`src/rtl/irq_ctrl_pkg.sv`:
```
// irq_ctrl_pkg: register map, CTRL bit index and FSM states
// shared by the interrupt controller files.
package irq_ctrl_pkg;

  localparam logic [1:0] IRQ_REG_PENDING = 2'd0;
  localparam logic [1:0] IRQ_REG_ENABLE  = 2'd1;
  localparam logic [1:0] IRQ_REG_ACTIVE  = 2'd2;
  localparam logic [1:0] IRQ_REG_CTRL    = 2'd3;

  localparam int IRQ_CTRL_GIE = 0;

  typedef enum logic [1:0] {
    IRQ_IDLE = 2'd0,
    IRQ_REQ  = 2'd1,
    IRQ_SVC  = 2'd2
  } irq_state_e;

endpackage

```
`src/rtl/irq_pick.sv`:
```
// irq_pick: combinational picker, mask + start -> {valid, id}.
// IRQ_RR_EN: rotate search from start; else index 0 wins.
module irq_pick
  import irq_ctrl_pkg::*;
#(
  parameter int NSRC = 4,
  parameter int IDW  = 3
) (
  input  logic [NSRC-1:0] mask,
  input  logic [IDW-1:0]  start,
  output logic            valid,
  output logic [IDW-1:0]  id
);

  int k;

  // Scan from the far end so the last hit,
  // the closest to the search origin, wins.
  always_comb begin
    valid = 1'b0;
    id    = '0;
    k     = 0;
    for (int i = NSRC - 1; i >= 0; i--) begin
`ifdef IRQ_RR_EN
      k = (int'(start) + i) % NSRC;
`else
      k = i;
`endif
      if (mask[k]) begin
        valid = 1'b1;
        id    = IDW'(k);
      end
    end
  end

`ifndef IRQ_RR_EN
  logic unused_start;
  assign unused_start = ^start;
`endif

endmodule

```
`src/rtl/irq_ctrl.sv`:
```
// irq_ctrl: edge-detected pending/enable regs, arbiter and
// req/take/ret handshake to the core. Macro: IRQ_RR_EN.
// Ports: i_clk,i_rst | i_src | MMIO i_sel,i_we,i_addr,i_wdata,
// o_rdata | o_irq_req,o_irq_id,i_irq_take,i_irq_ret,o_in_irq
module irq_ctrl
  import irq_ctrl_pkg::*;
#(
  parameter int NSRC = 4,
  parameter int DW   = 16,
  parameter int IDW  = 3
) (
  input  logic            i_clk,
  input  logic            i_rst,
  input  logic [NSRC-1:0] i_src,
  input  logic            i_sel,
  input  logic            i_we,
  input  logic [1:0]      i_addr,
  input  logic [DW-1:0]   i_wdata,
  output logic [DW-1:0]   o_rdata,
  output logic            o_irq_req,
  output logic [IDW-1:0]  o_irq_id,
  input  logic            i_irq_take,
  input  logic            i_irq_ret,
  output logic            o_in_irq
);

  irq_state_e      state;
  logic [NSRC-1:0] src_q;
  logic [NSRC-1:0] pending;
  logic [NSRC-1:0] enable;
  logic            gie;
  logic [NSRC-1:0] rise;
  logic [NSRC-1:0] elig;
  logic [NSRC-1:0] w1c;
  logic [NSRC-1:0] take_clr;
  logic [IDW-1:0]  id_q;
  logic [IDW-1:0]  ptr;
  logic [IDW-1:0]  pick_id;
  logic            pick_vld;
  logic            wr;
  logic            rd;
  logic            take;
  logic [DW-1:0]   rdata_n;

  assign wr   = i_sel & i_we;
  assign rd   = i_sel & ~i_we;
  assign rise = i_src & ~src_q;
  assign elig = pending & enable & {NSRC{gie}};
  assign take = (state == IRQ_REQ) & i_irq_take;

  assign w1c = (wr && i_addr == IRQ_REG_PENDING)
             ? i_wdata[NSRC-1:0] : '0;

  assign take_clr = take
                  ? (NSRC'(1) << id_q) : '0;

  assign o_irq_id = id_q;

  irq_pick #(
    .NSRC (NSRC),
    .IDW  (IDW)
  ) u_pick (
    .mask  (elig),
    .start (ptr),
    .valid (pick_vld),
    .id    (pick_id)
  );

`ifdef IRQ_RR_EN
  always_ff @(posedge i_clk) begin
    if (i_rst) begin
      ptr <= '0;
    end else if (take) begin
      ptr <= (id_q == IDW'(NSRC - 1))
           ? '0 : id_q + 1'b1;
    end
  end
`else
  assign ptr = '0;
`endif

  // src_q follows the pins even in reset, so a level
  // already high at release is not seen as an edge.
  // Rise beats W1C; a take clear beats both.
  always_ff @(posedge i_clk) begin
    src_q <= i_src;
    if (i_rst) begin
      pending <= '0;
      enable  <= '0;
      gie     <= 1'b0;
    end else begin
      pending <= ((pending & ~w1c) | rise) & ~take_clr;
      if (wr && i_addr == IRQ_REG_ENABLE)
        enable <= i_wdata[NSRC-1:0];
      if (wr && i_addr == IRQ_REG_CTRL)
        gie <= i_wdata[IRQ_CTRL_GIE];
    end
  end

  always_ff @(posedge i_clk) begin
    if (i_rst) begin
      state     <= IRQ_IDLE;
      o_irq_req <= 1'b0;
      o_in_irq  <= 1'b0;
      id_q      <= '0;
    end else begin
      unique case (state)
        IRQ_IDLE: begin
          if (pick_vld) begin
            state     <= IRQ_REQ;
            id_q      <= pick_id;
            o_irq_req <= 1'b1;
          end
        end
        IRQ_REQ: begin
          if (i_irq_take) begin
            state     <= IRQ_SVC;
            o_irq_req <= 1'b0;
            o_in_irq  <= 1'b1;
          end else if (elig == '0) begin
            state     <= IRQ_IDLE;
            o_irq_req <= 1'b0;
          end
        end
        IRQ_SVC: begin
          if (i_irq_ret) begin
            state    <= IRQ_IDLE;
            o_in_irq <= 1'b0;
          end
        end
        default: begin
          state     <= IRQ_IDLE;
          o_irq_req <= 1'b0;
          o_in_irq  <= 1'b0;
        end
      endcase
    end
  end

  always_comb begin
    rdata_n = '0;
    unique case (i_addr)
      IRQ_REG_PENDING: rdata_n = DW'(pending);
      IRQ_REG_ENABLE:  rdata_n = DW'(enable);
      IRQ_REG_ACTIVE:  rdata_n = DW'({o_in_irq, id_q});
      IRQ_REG_CTRL:    rdata_n[IRQ_CTRL_GIE] = gie;
      default:         rdata_n = '0;
    endcase
  end

  always_ff @(posedge i_clk) begin
    if (i_rst) begin
      o_rdata <= '0;
    end else if (rd) begin
      o_rdata <= rdata_n;
    end
  end

  logic unused_wdata;
  assign unused_wdata = ^i_wdata;

endmodule

```
`config.mk`:
```
export PLATFORM = ihp-sg13g2
export DESIGN_NAME = irq_ctrl
export DESIGN_NICKNAME = d
export VERILOG_FILES = /design/src/rtl/irq_ctrl_pkg.sv /design/src/rtl/irq_pick.sv /design/src/rtl/irq_ctrl.sv
export SDC_FILE = /design/constraint.sdc
export NUM_CORES = 1
export LEC_CHECK = 0
export BUFFER_PORTS_ARGS = -buffer_cell sg13g2_buf_2
export CAP_MARGIN = 0
export CORE_MARGIN = 24
export CORE_UTILIZATION = 45
export CTS_CLUSTER_DIAMETER = 120
export CTS_CLUSTER_SIZE = 8
export DETAILED_ROUTE_END_ITERATION = 10
export PLACE_DENSITY = 0.77
export RECOVER_POWER = 100
export SYNTH_ARGS = -nofsm -noshare
export SYNTH_HDL_FRONTEND = slang
export SYNTH_SLANG_ARGS = --single-unit
```
`constraint.sdc`:
```
create_clock -name i_clk -period 0.9 [get_ports i_clk]
set_clock_uncertainty 0.05 [all_clocks]
set_input_delay 0.18 -clock i_clk [delete_from_list [all_inputs] [get_ports i_clk]]
set_output_delay 0.18 -clock i_clk [all_outputs]
set_load 0.005 [all_outputs]
```
==> results of run 1 <==
[worst max-delay path: stages]
cell and delay, ns:
buf_1 0.11, nor2b_1 0.09, nor2b_1 0.25, mux2_1 0.21, nor2b_1 0.08
[report_power, final]
group          switching (mW)  internal, mW
Clock                   0.211         0.115
Combinational          0.0728        0.0690
Sequential             0.0129          1.40
[cells in the mapped netlist]
cell | number | share of area, %
inv_1 | 11 | 2.8
or3_1 | 1 | 0.58
nor3_1 | 4 | 1.7
nand3b_1 | 2 | 1.2
nand2_1 | 7 | 2.3
nand3_1 | 1 | 0.42
buf_1 | 14 | 4.7
buf_2 | 1 | 0.42
tielo | 1 | 0.33
nand4_1 | 2 | 1.0
a221oi_1 | 7 | 4.7
mux4_1 | 1 | 1.8
or2_1 | 1 | 0.42
nor2_1 | 10 | 3.3
buf_8 | 1 | 1.1
nand2b_1 | 8 | 3.3
mux2_1 | 8 | 6.7
o21ai_1 | 5 | 2.1
nor2b_1 | 7 | 2.9
a21oi_1 | 6 | 2.5
dfrbpq_1 | 23 | 52
nand2_2 | 1 | 0.50
nor2b_2 | 2 | 1.2
a22oi_1 | 4 | 2.0
tiehi | 1 | 0.33
[kinds of logic after synthesis]
logic type	count (synthesis)	synth area share, %
AND/OR/NAND/NOR	46	18.9
buffers and inverters	27	8.93
flip-flops	23	51.8
AO/OA/AOI/OAI	22	11.3
multiplexers	9	8.43
other	2	0.668
[worst paths after layout]
check	to	slack [ns]	depth (start not counted)
setup / recovery	enable[0]	0.02	5
hold / removal	state[0]	0.09	2
setup reg to reg	o_irq_id[0]	0.03	4
hold reg to reg	o_rdata[1]	0.26	2
[through the flow]
stage                     worst slack [ns]  power (mW)  util (%)
after global routing              -0.00583        1.96      60.9
after detailed placement           -0.0559        1.57      58.3
after CTS                           0.0122        1.88      59.5
after global placement             -0.0429        1.56      58.3
after floorplan                     0.0301        1.53         -
final                               0.0211        1.88      60.9
[layout make-up]
type                            instances  area (sq um)
Timing Repair Buffer                   42           361
Clock inverter                          1          5.44
Fill cell                             253          1740
Inverter                               11          59.9
Multi-Input combinational cell         77           835
Sequential cell                        23          1140
Tie cell                               36           261
Clock buffer                            5          45.4
[metal layers]
| metal | GRT usage [%] | vias to the layer above |
|---|---|---|
| Metal1 | - | 545 |
| Metal3 | 6.68 | 14 |
| Metal2 | 11.7 | 411 |
| Metal4 | 0.0337 | 0 |
| Metal5 | 0 | - |
[flip-flops by register name, summed over array words and instances (netlist names)]
| register | cells |
|---|---|
| enable | 4 |
| o_rdata | 4 |
| pending | 4 |
| src_q | 4 |
| o_irq_id | 2 |
| state | 2 |
| gie | 1 |
| o_in_irq | 1 |
| o_irq_req | 1 |
[repair_timing]
action,in CTS,in global routing
setup buffers,0,2
gates resized for setup,0,7
endpoints found under the setup margin,0,3
endpoints found under the hold margin,0,4
hold buffers,0,4
==> impl_metrics.tcl, run 1 <==
set metrics [dict create \
    syn_avg_cell_area_sq_um 16.9 \
    grt_pass1_wl_um 6600 \
    dr_wl_metal4_um 78 \
    drv_fanout 0 \
    min_from "i_irq_take" \
    p_leak_nw 117 \
    numCtsBuffers 5 \
    power_density_nw_per_um2 696 \
    relSlewSlack_pct 90.7 \
    required_ns 0.94 \
    place_area_sq_um 2590 \
    die_w_um 118 \
    yosysWarnings 1 \
    fin_area_sq_um 2710 \
    setup_tns_ns 0 \
    dr.pass1.iters 4 \
    worst_pin_slew_ns 0.233 \
    io-pin-count 49 \
    period_minus_slack_ns 0.879 \
    drv_cap 0 \
    status "complete, no violations" \
    ys_ff_latch 23 \
    drv_slew 0 \
    ys_types 25 \
    die_area_sq_um 13800 \
    worstPathArrival_ns 0.92 \
    cts_root_buffer "buf_2" \
    areaGrowthSynthToFinish_pct 24.5 \
    fmax_mhz 1140 \
    final_cell_mix "buf_1 (27), tiehi (23), dfrbpq_1 (17), buf_2 (16), tielo (13)" \
    endpoint_kind "register" \
    drt_iter0_markers 70 \
    synth_area_sq_um 2170 \
    tritoncts "done" \
    peakVddDrop_mv 3.77 \
    hpwl_um 3530 \
    startpoint "i_addr[1]" \
    grt.overflow.total 0 \
    finalSetupViolations 0 \
    layout.nets 224 \
    drc 0 \
    fin_crit_sh_pct 97.7 \
    critPathKind "in -> reg" \
    clk_pin_slew_ns 0.07 \
    portBuffers 23 \
    vias 970 \
    finalHoldViolations 0 \
    clock_latency_ns 0.20 \
    antenna_left 0 \
    dr_wl_metal3_um 1820 \
    critPathMaxFanout 6 \
    tap_cells 0 \
    postSynthCellCount 129 \
    synth-seq-area-share_pct 51.8 \
    htreeDepth 2 \
    rows 17 \
    wl_per_cell_um 22.0 \
    wl_metal2_um 2400 \
    coreArea_sq_um 4440 \
    cts_buffer_depth 2 \
    reg2reg_from "pending[0]" \
    final_cell_count_no_fill 195 \
    antenna_found_initial 0 \
    vias_per_cell 4.97 \
    drt_wl_total_um 4300 \
    grt_use_total_pct 4.46 \
    dp.cells 183 \
    layout_commonest_cell "buf_1" \
    routabilityCongestion 0.555 \
    dr.max_layer_used "Metal4" \
    diodes 0 \
    grt_pass1_vias 997 \
    start_kind "primary input" \
    grt_max_degree 9 \
    layout-drive-gt1-share_pct 12.3 \
    holdCritPathClass "in -> reg" \
    clock_sinks 23 \
    whs_ns 0.0915 \
    start_util_pct 48.9 \
    die_h_um 118 \
]
(Power assumes the default switching activity.)
==> inputs of run 2 (changes only) <==
- CORE_UTILIZATION: 45 -> 46
- MAX_ROUTING_LAYER: not set -> Metal4
- SYNTH_HIERARCHICAL: not set -> 1
==> run 2 against run 1 <==
The flow now finishes with violations (negative setup slack). Count of clock-buffer cells in the layout up 3. Via count up 32%. Cell area up 13%. Sequential share of layout area down 3.5 points. Combinational power up 15%. Area after synthesis up 9.3%. First-iteration DRC count up 49%. Sequential power up 5%. Synthesized cell count up 12%. Worst setup slack worse by 0.15 ns. Cell count up 18%.
==> impl_metrics.tcl, run 2 <==
set metrics [dict create \
    status "finished, violations left" \
    violations "negative setup slack" \
    clk_pin_slew_ns 0.05 \
    syn_avg_cell_area_sq_um 16.4 \
    hpwl_um 4480 \
    power_density_nw_per_um2 694 \
    synth.most_common_cell "dfrbpq_1" \
    postSynthCellCount 145 \
    netlist.area_leader.share_pct 49.5 \
    path_delay_family "simple AND/OR/NAND/NOR gates" \
    final_cell_mix "buf_1 (46), tiehi (24), dfrbpq_1 (21), o21ai_1 (14), buf_2 (14)" \
    layout_commonest_cell "buf_1" \
    die_area_sq_um 14400 \
    drt_iter0_markers 104 \
    coreArea_sq_um 4870 \
    grt_use_total_pct 7.62 \
    seq_area_sq_um 1180 \
    dr.pass1.iters 4 \
    start_kind "register" \
    relSlewSlack_pct 87.8 \
    required_ns 0.91 \
    ys_ff_latch 24 \
    diodes 0 \
    areaGrowthSynthToFinish_pct 29.0 \
    worstPathCellList "and2_1, and2_1, nor2_2, nand3b_1, a221oi_1, a221oi_1" \
    cts_root_buffer "buf_4" \
    multi_input_area_sq_um 987 \
    fin_crit_sh_pct 115 \
    fmax_mhz 968 \
    holdCritPathClass "in -> reg" \
    synth-seq-area-share_pct 49.5 \
    clock_sinks 24 \
    htreeDepth 2 \
    dp_slack_ns -0.123 \
    synth_area_sq_um 2380 \
    synth_area_leaders "dfrbpq_1 (50%), o21ai_1 (5.3%), a21oi_1 (5.0%), a221oi_1 (4.3%), buf_1 (4.3%)" \
    grt_max_degree 9 \
    fin_ws_ns -0.133 \
    ys_types 26 \
    critPathKind "reg -> reg" \
    yosys_most_used_dff "dfrbpq_1" \
    period_minus_slack_ns 1.03 \
    path_buf_inv 0 \
    rsz0062_at_grt "true" \
    endpoint_kind "register" \
    p_leak_nw 123 \
    drc 0 \
    place_area_sq_um 2920 \
    netlist_top_cells_count "dfrbpq_1 (24), buf_1 (14), inv_1 (14), o21ai_1 (14), a21oi_1 (13)" \
    drv_cap 0 \
    start_util_pct 48.8 \
    wl_per_cell_um 23.7 \
    peakVddDrop_mv 5.55 \
    tap_cells 0 \
    yosys.area.top_type "dfrbpq_1" \
    clock_latency_ns 0.19 \
    critPathMaxFanout 4 \
    vias 1281 \
    dr_wl_metal3_um 2370 \
    io-pin-count 49 \
    worst_pin_slew_ns 0.307 \
    layout.nets 257 \
    numCtsBuffers 5 \
    rows 18 \
    antenna_left 0 \
    routabilityCongestion 0.627 \
    tritoncts "done" \
    drv_slew 0 \
    finalHoldViolations 0 \
    drv_fanout 0 \
    cts_buffer_depth 2 \
    num-fill-cells 271 \
    drt_wl_total_um 5460 \
    grt_pass1_vias 1311 \
    yosysWarnings 4 \
    portBuffers 24 \
    layout-drive-gt1-share_pct 13.0 \
    vias_per_cell 5.57 \
    antenna_found_initial 0 \
    finalSetupViolations 5 \
    worstPathArrival_ns 1.05 \
    grt.overflow.total 0 \
    dr_wl_metal4_um 231 \
    die_w_um 120 \
    cp_slowest_cell "dfrbpq_2" \
    die_h_um 120 \
    wl_metal2_um 2860 \
    fin_area_sq_um 3060 \
    grt_pass1_wl_um 8560 \
    crit_path_max_incr_delay_ns 0.19 \
]
run 2: cell types whose count changed after synthesis, moves of 4 or more:
cell	change
nand2b_1	-6
nor2_1	-9
nor2b_1	-6
and3_1	+4
o21ai_1	+9
and2_1	+4
a21oi_1	+7
a22oi_1	+5
run 2: kinds of logic (layout without fill, tap and decap cells):
kind of cell | count (synthesis) | in the layout | synth area share, %
compound gates | 44 | 44 | 19.3
simple gates | 39 | 39 | 16.4
flops | 24 | 24 | 49.5
mux | 6 | 6 | 5.42
other cells | 3 | 37 | 0.917
buf+inv | 29 | 80 | 8.48
run 2: stage by stage:
stage               hold WS (ns)  setup TNS [ns]  util (%)  total power [mW]  instances
finish                    0.0318          -0.545      62.9              2.13        230
global route              0.0195          -0.989      62.9              2.21        230
CTS                       0.0233          -0.487      63.1              2.14        229
detailed placement         0.232          -0.562      60.1              1.66        216
global placement           0.229          -0.233      60.1              1.65        216
floorplan                  0.162          -0.338         -              1.60        179
run 2: final cells by class:
cell class                 count  area share (%)
multi-input combinational     89            32.2
clock buffer                   8            3.08
timing repair buffer          58            14.8
tie                           37            8.77
sequential                    24            38.6
inverter                      14            2.55
run 2: path summary, 6_finish.rpt:
path                   start   endpoint  slack [ns]  cells past startpoint
setup / recovery  pending[3]   state[0]       -0.13                      6
hold / removal      i_src[0]   src_q[0]        0.03                      1
setup reg to reg  pending[3]   state[0]       -0.13                      6
hold reg to reg    o_irq_req  o_irq_req        0.27                      2
run 2: report_power, final:
part / total, mW / switching [mW] / internal, mW
combinational: 0.164 / 0.101 / 0.0629
clock: 0.476 / 0.233 / 0.242
sequential: 1.49 / 0.0103 / 1.48
total: 2.13 / 0.345 / 1.78
run 2: timing repair:
item	4_1_cts	5_1_grt
endpoints found under the setup margin	10	10
setup buffers	5	1
hold buffers	0	0
pin swaps	3	3
endpoints found under the hold margin	0	0
gates cloned	0	0
resized for setup	4	2
run 2: per-layer routing:
metal	track usage (%)	part of all wire, %	up-vias
Metal5	-	0	-
Metal4	0	4.2	0
Metal3	8.58	43	35
Metal2	14.0	52	586
Metal1	-	-	660
==> inputs of run 3 (changes only) <==
- CORE_UTILIZATION: 46 -> 40
- PLACE_DENSITY: 0.77 -> 0.68
==> run 3 against run 2 <==
The run still ends with negative setup slack unresolved. Cell area decreased by 0.53%. Critical path type unchanged. Sequential share of layout area increased by 0.33 points. Register-to-register slack improved by 0.02 ns. Non-clock buffer count decreased by 2. Maximum frequency increased by 2.1%. Die area increased by 8.9%. First-iteration DRC count decreased by 18%.
==> impl_metrics.tcl, run 3 (synthesis results as in run 2) <==
set metrics [dict create \
    grt.overflow.total 0 \
    finalHoldViolations 0 \
    areaGrowthSynthToFinish_pct 28.3 \
    start_kind "register" \
    rows 19 \
    clk_pin_slew_ns 0.05 \
    period_minus_slack_ns 1.01 \
    layout-drive-gt1-share_pct 14.5 \
    fin_ws_ns -0.112 \
    worstPathCellList "and2_1, and2_1, nor2_2, nand3b_1, a221oi_1, a221oi_1" \
    start_util_pct 43.1 \
    drv_cap 0 \
    antenna_found_initial 0 \
    tritoncts "done" \
    dp.cells 218 \
    p_leak_nw 165 \
    endpoint_kind "register" \
    path_delay_family "simple AND/OR/NAND/NOR gates" \
    required_ns 0.92 \
    peakVddDrop_mv 7.19 \
    crit_path_max_incr_delay_ns 0.19 \
    layout_commonest_cell "buf_1" \
    finalSetupViolations 5 \
    seq_area_sq_um 1180 \
    portBuffers 24 \
    wl_per_cell_um 22.9 \
    relSlewSlack_pct 87.9 \
    die_w_um 125 \
    multi_input_area_sq_um 987 \
    coreArea_sq_um 5520 \
    drt_wl_total_um 5200 \
    worst_pin_slew_ns 0.302 \
    drc 0 \
    htreeDepth 2 \
    clock_sinks 24 \
    final_cell_count_no_fill 227 \
    routabilityCongestion 0.662 \
    status "finished, violations left" \
    reg2reg_slack_ns -0.11 \
    tap_cells 0 \
    die_h_um 125 \
    dr.pass1.iters 4 \
    clock_latency_ns 0.20 \
    hpwl_um 4300 \
    num-fill-cells 316 \
    diodes 0 \
    reg2regPathDepth 6 \
    holdCritPathClass "in -> reg" \
    critPathKind "reg -> reg" \
    drv_slew 0 \
    antenna_left 0 \
    rsz0062_at_grt "true" \
    power_density_nw_per_um2 695 \
    violations "negative setup slack" \
    drv_fanout 0 \
    final_cell_mix "buf_1 (41), tiehi (24), dfrbpq_1 (19), buf_2 (16)" \
    cp_slowest_cell "dfrbpq_2" \
    fin_util_pct 55.2 \
    die_area_sq_um 15600 \
    grt_use_total_pct 6.47 \
    grt_max_degree 9 \
    path_buf_inv 0 \
    drt_iter0_markers 85 \
    cts_buffer_depth 2 \
    grt_pass1_vias 1230 \
    critical_path_depth 6 \
    fin_crit_sh_pct 112 \
    hold_path_depth 1 \
    grt_pass1_wl_um 7910 \
    io-pin-count 49 \
    cts_root_buffer "buf_4" \
    vias 1228 \
    worstPathArrival_ns 1.03 \
    layout.nets 255 \
    numCtsBuffers 5 \
    fmax_mhz 988 \
    critPathMaxFanout 4 \
    vias_per_cell 5.41 \
    whs_ns 0.0306 \
]
==> run 3: changes by cell type in the layout (fill, tap and decap cells not counted), sizes merged <==
cell	delta
buf	-3
==> run 3: final timing paths <==
| kind | start | to |
|---|---|---|
| setup / recovery | enable[3] | state[0] |
| setup reg to reg | enable[3] | state[0] |
| hold / removal | i_src[0] | src_q[0] |
| hold reg to reg | o_irq_req | o_irq_req |
==> run 3: area by class of cell <==
cell class	instances	share of cell area (%)
Clock buffer	7	2.86
Inverter	14	2.50
Multi-Input combinational cell	89	32.4
Sequential cell	24	38.9
Tie cell	37	8.81
Timing Repair Buffer	56	14.5
==> run 3: where the power goes <==
| part | internal [mW] | switching, mW |
|---|---|---|
| combinational | 0.0633 | 0.0963 |
| sequential | 1.48 | 0.00980 |
| clock | 0.230 | 0.242 |
==> run 3: metrics by stage <==
| stage | total power [mW] | setup slack [ns] | TNS [ns] | instance area (sq um) |
|---|---|---|---|---|
| after floorplan | 1.60 | -0.120 | -0.338 | 2630 |
| after global placement | 1.66 | -0.0734 | -0.242 | 2940 |
| after detailed placement | 1.66 | -0.104 | -0.408 | 2940 |
| after CTS | 2.12 | -0.0911 | -0.411 | 3040 |
| after global routing | 2.20 | -0.186 | -0.927 | 3050 |
| final | 2.12 | -0.112 | -0.491 | 3050 |
==> run 3: timing repair <==
item,CTS,global route
hold buffers,0,0
setup buffers,1,1
endpoints found under the setup margin,6,11
pin swaps,2,4
gates resized for setup,2,5
==> run 3: layer usage <==
metal,wire (um),up-vias,part of all wire (%),global-route usage [%]
Metal1,-,663,-,-
Metal2,2650,532,51,11.9
Metal3,2350,33,45,7.31
Metal4,194,0,3.7,0
Metal5,0,-,0,-
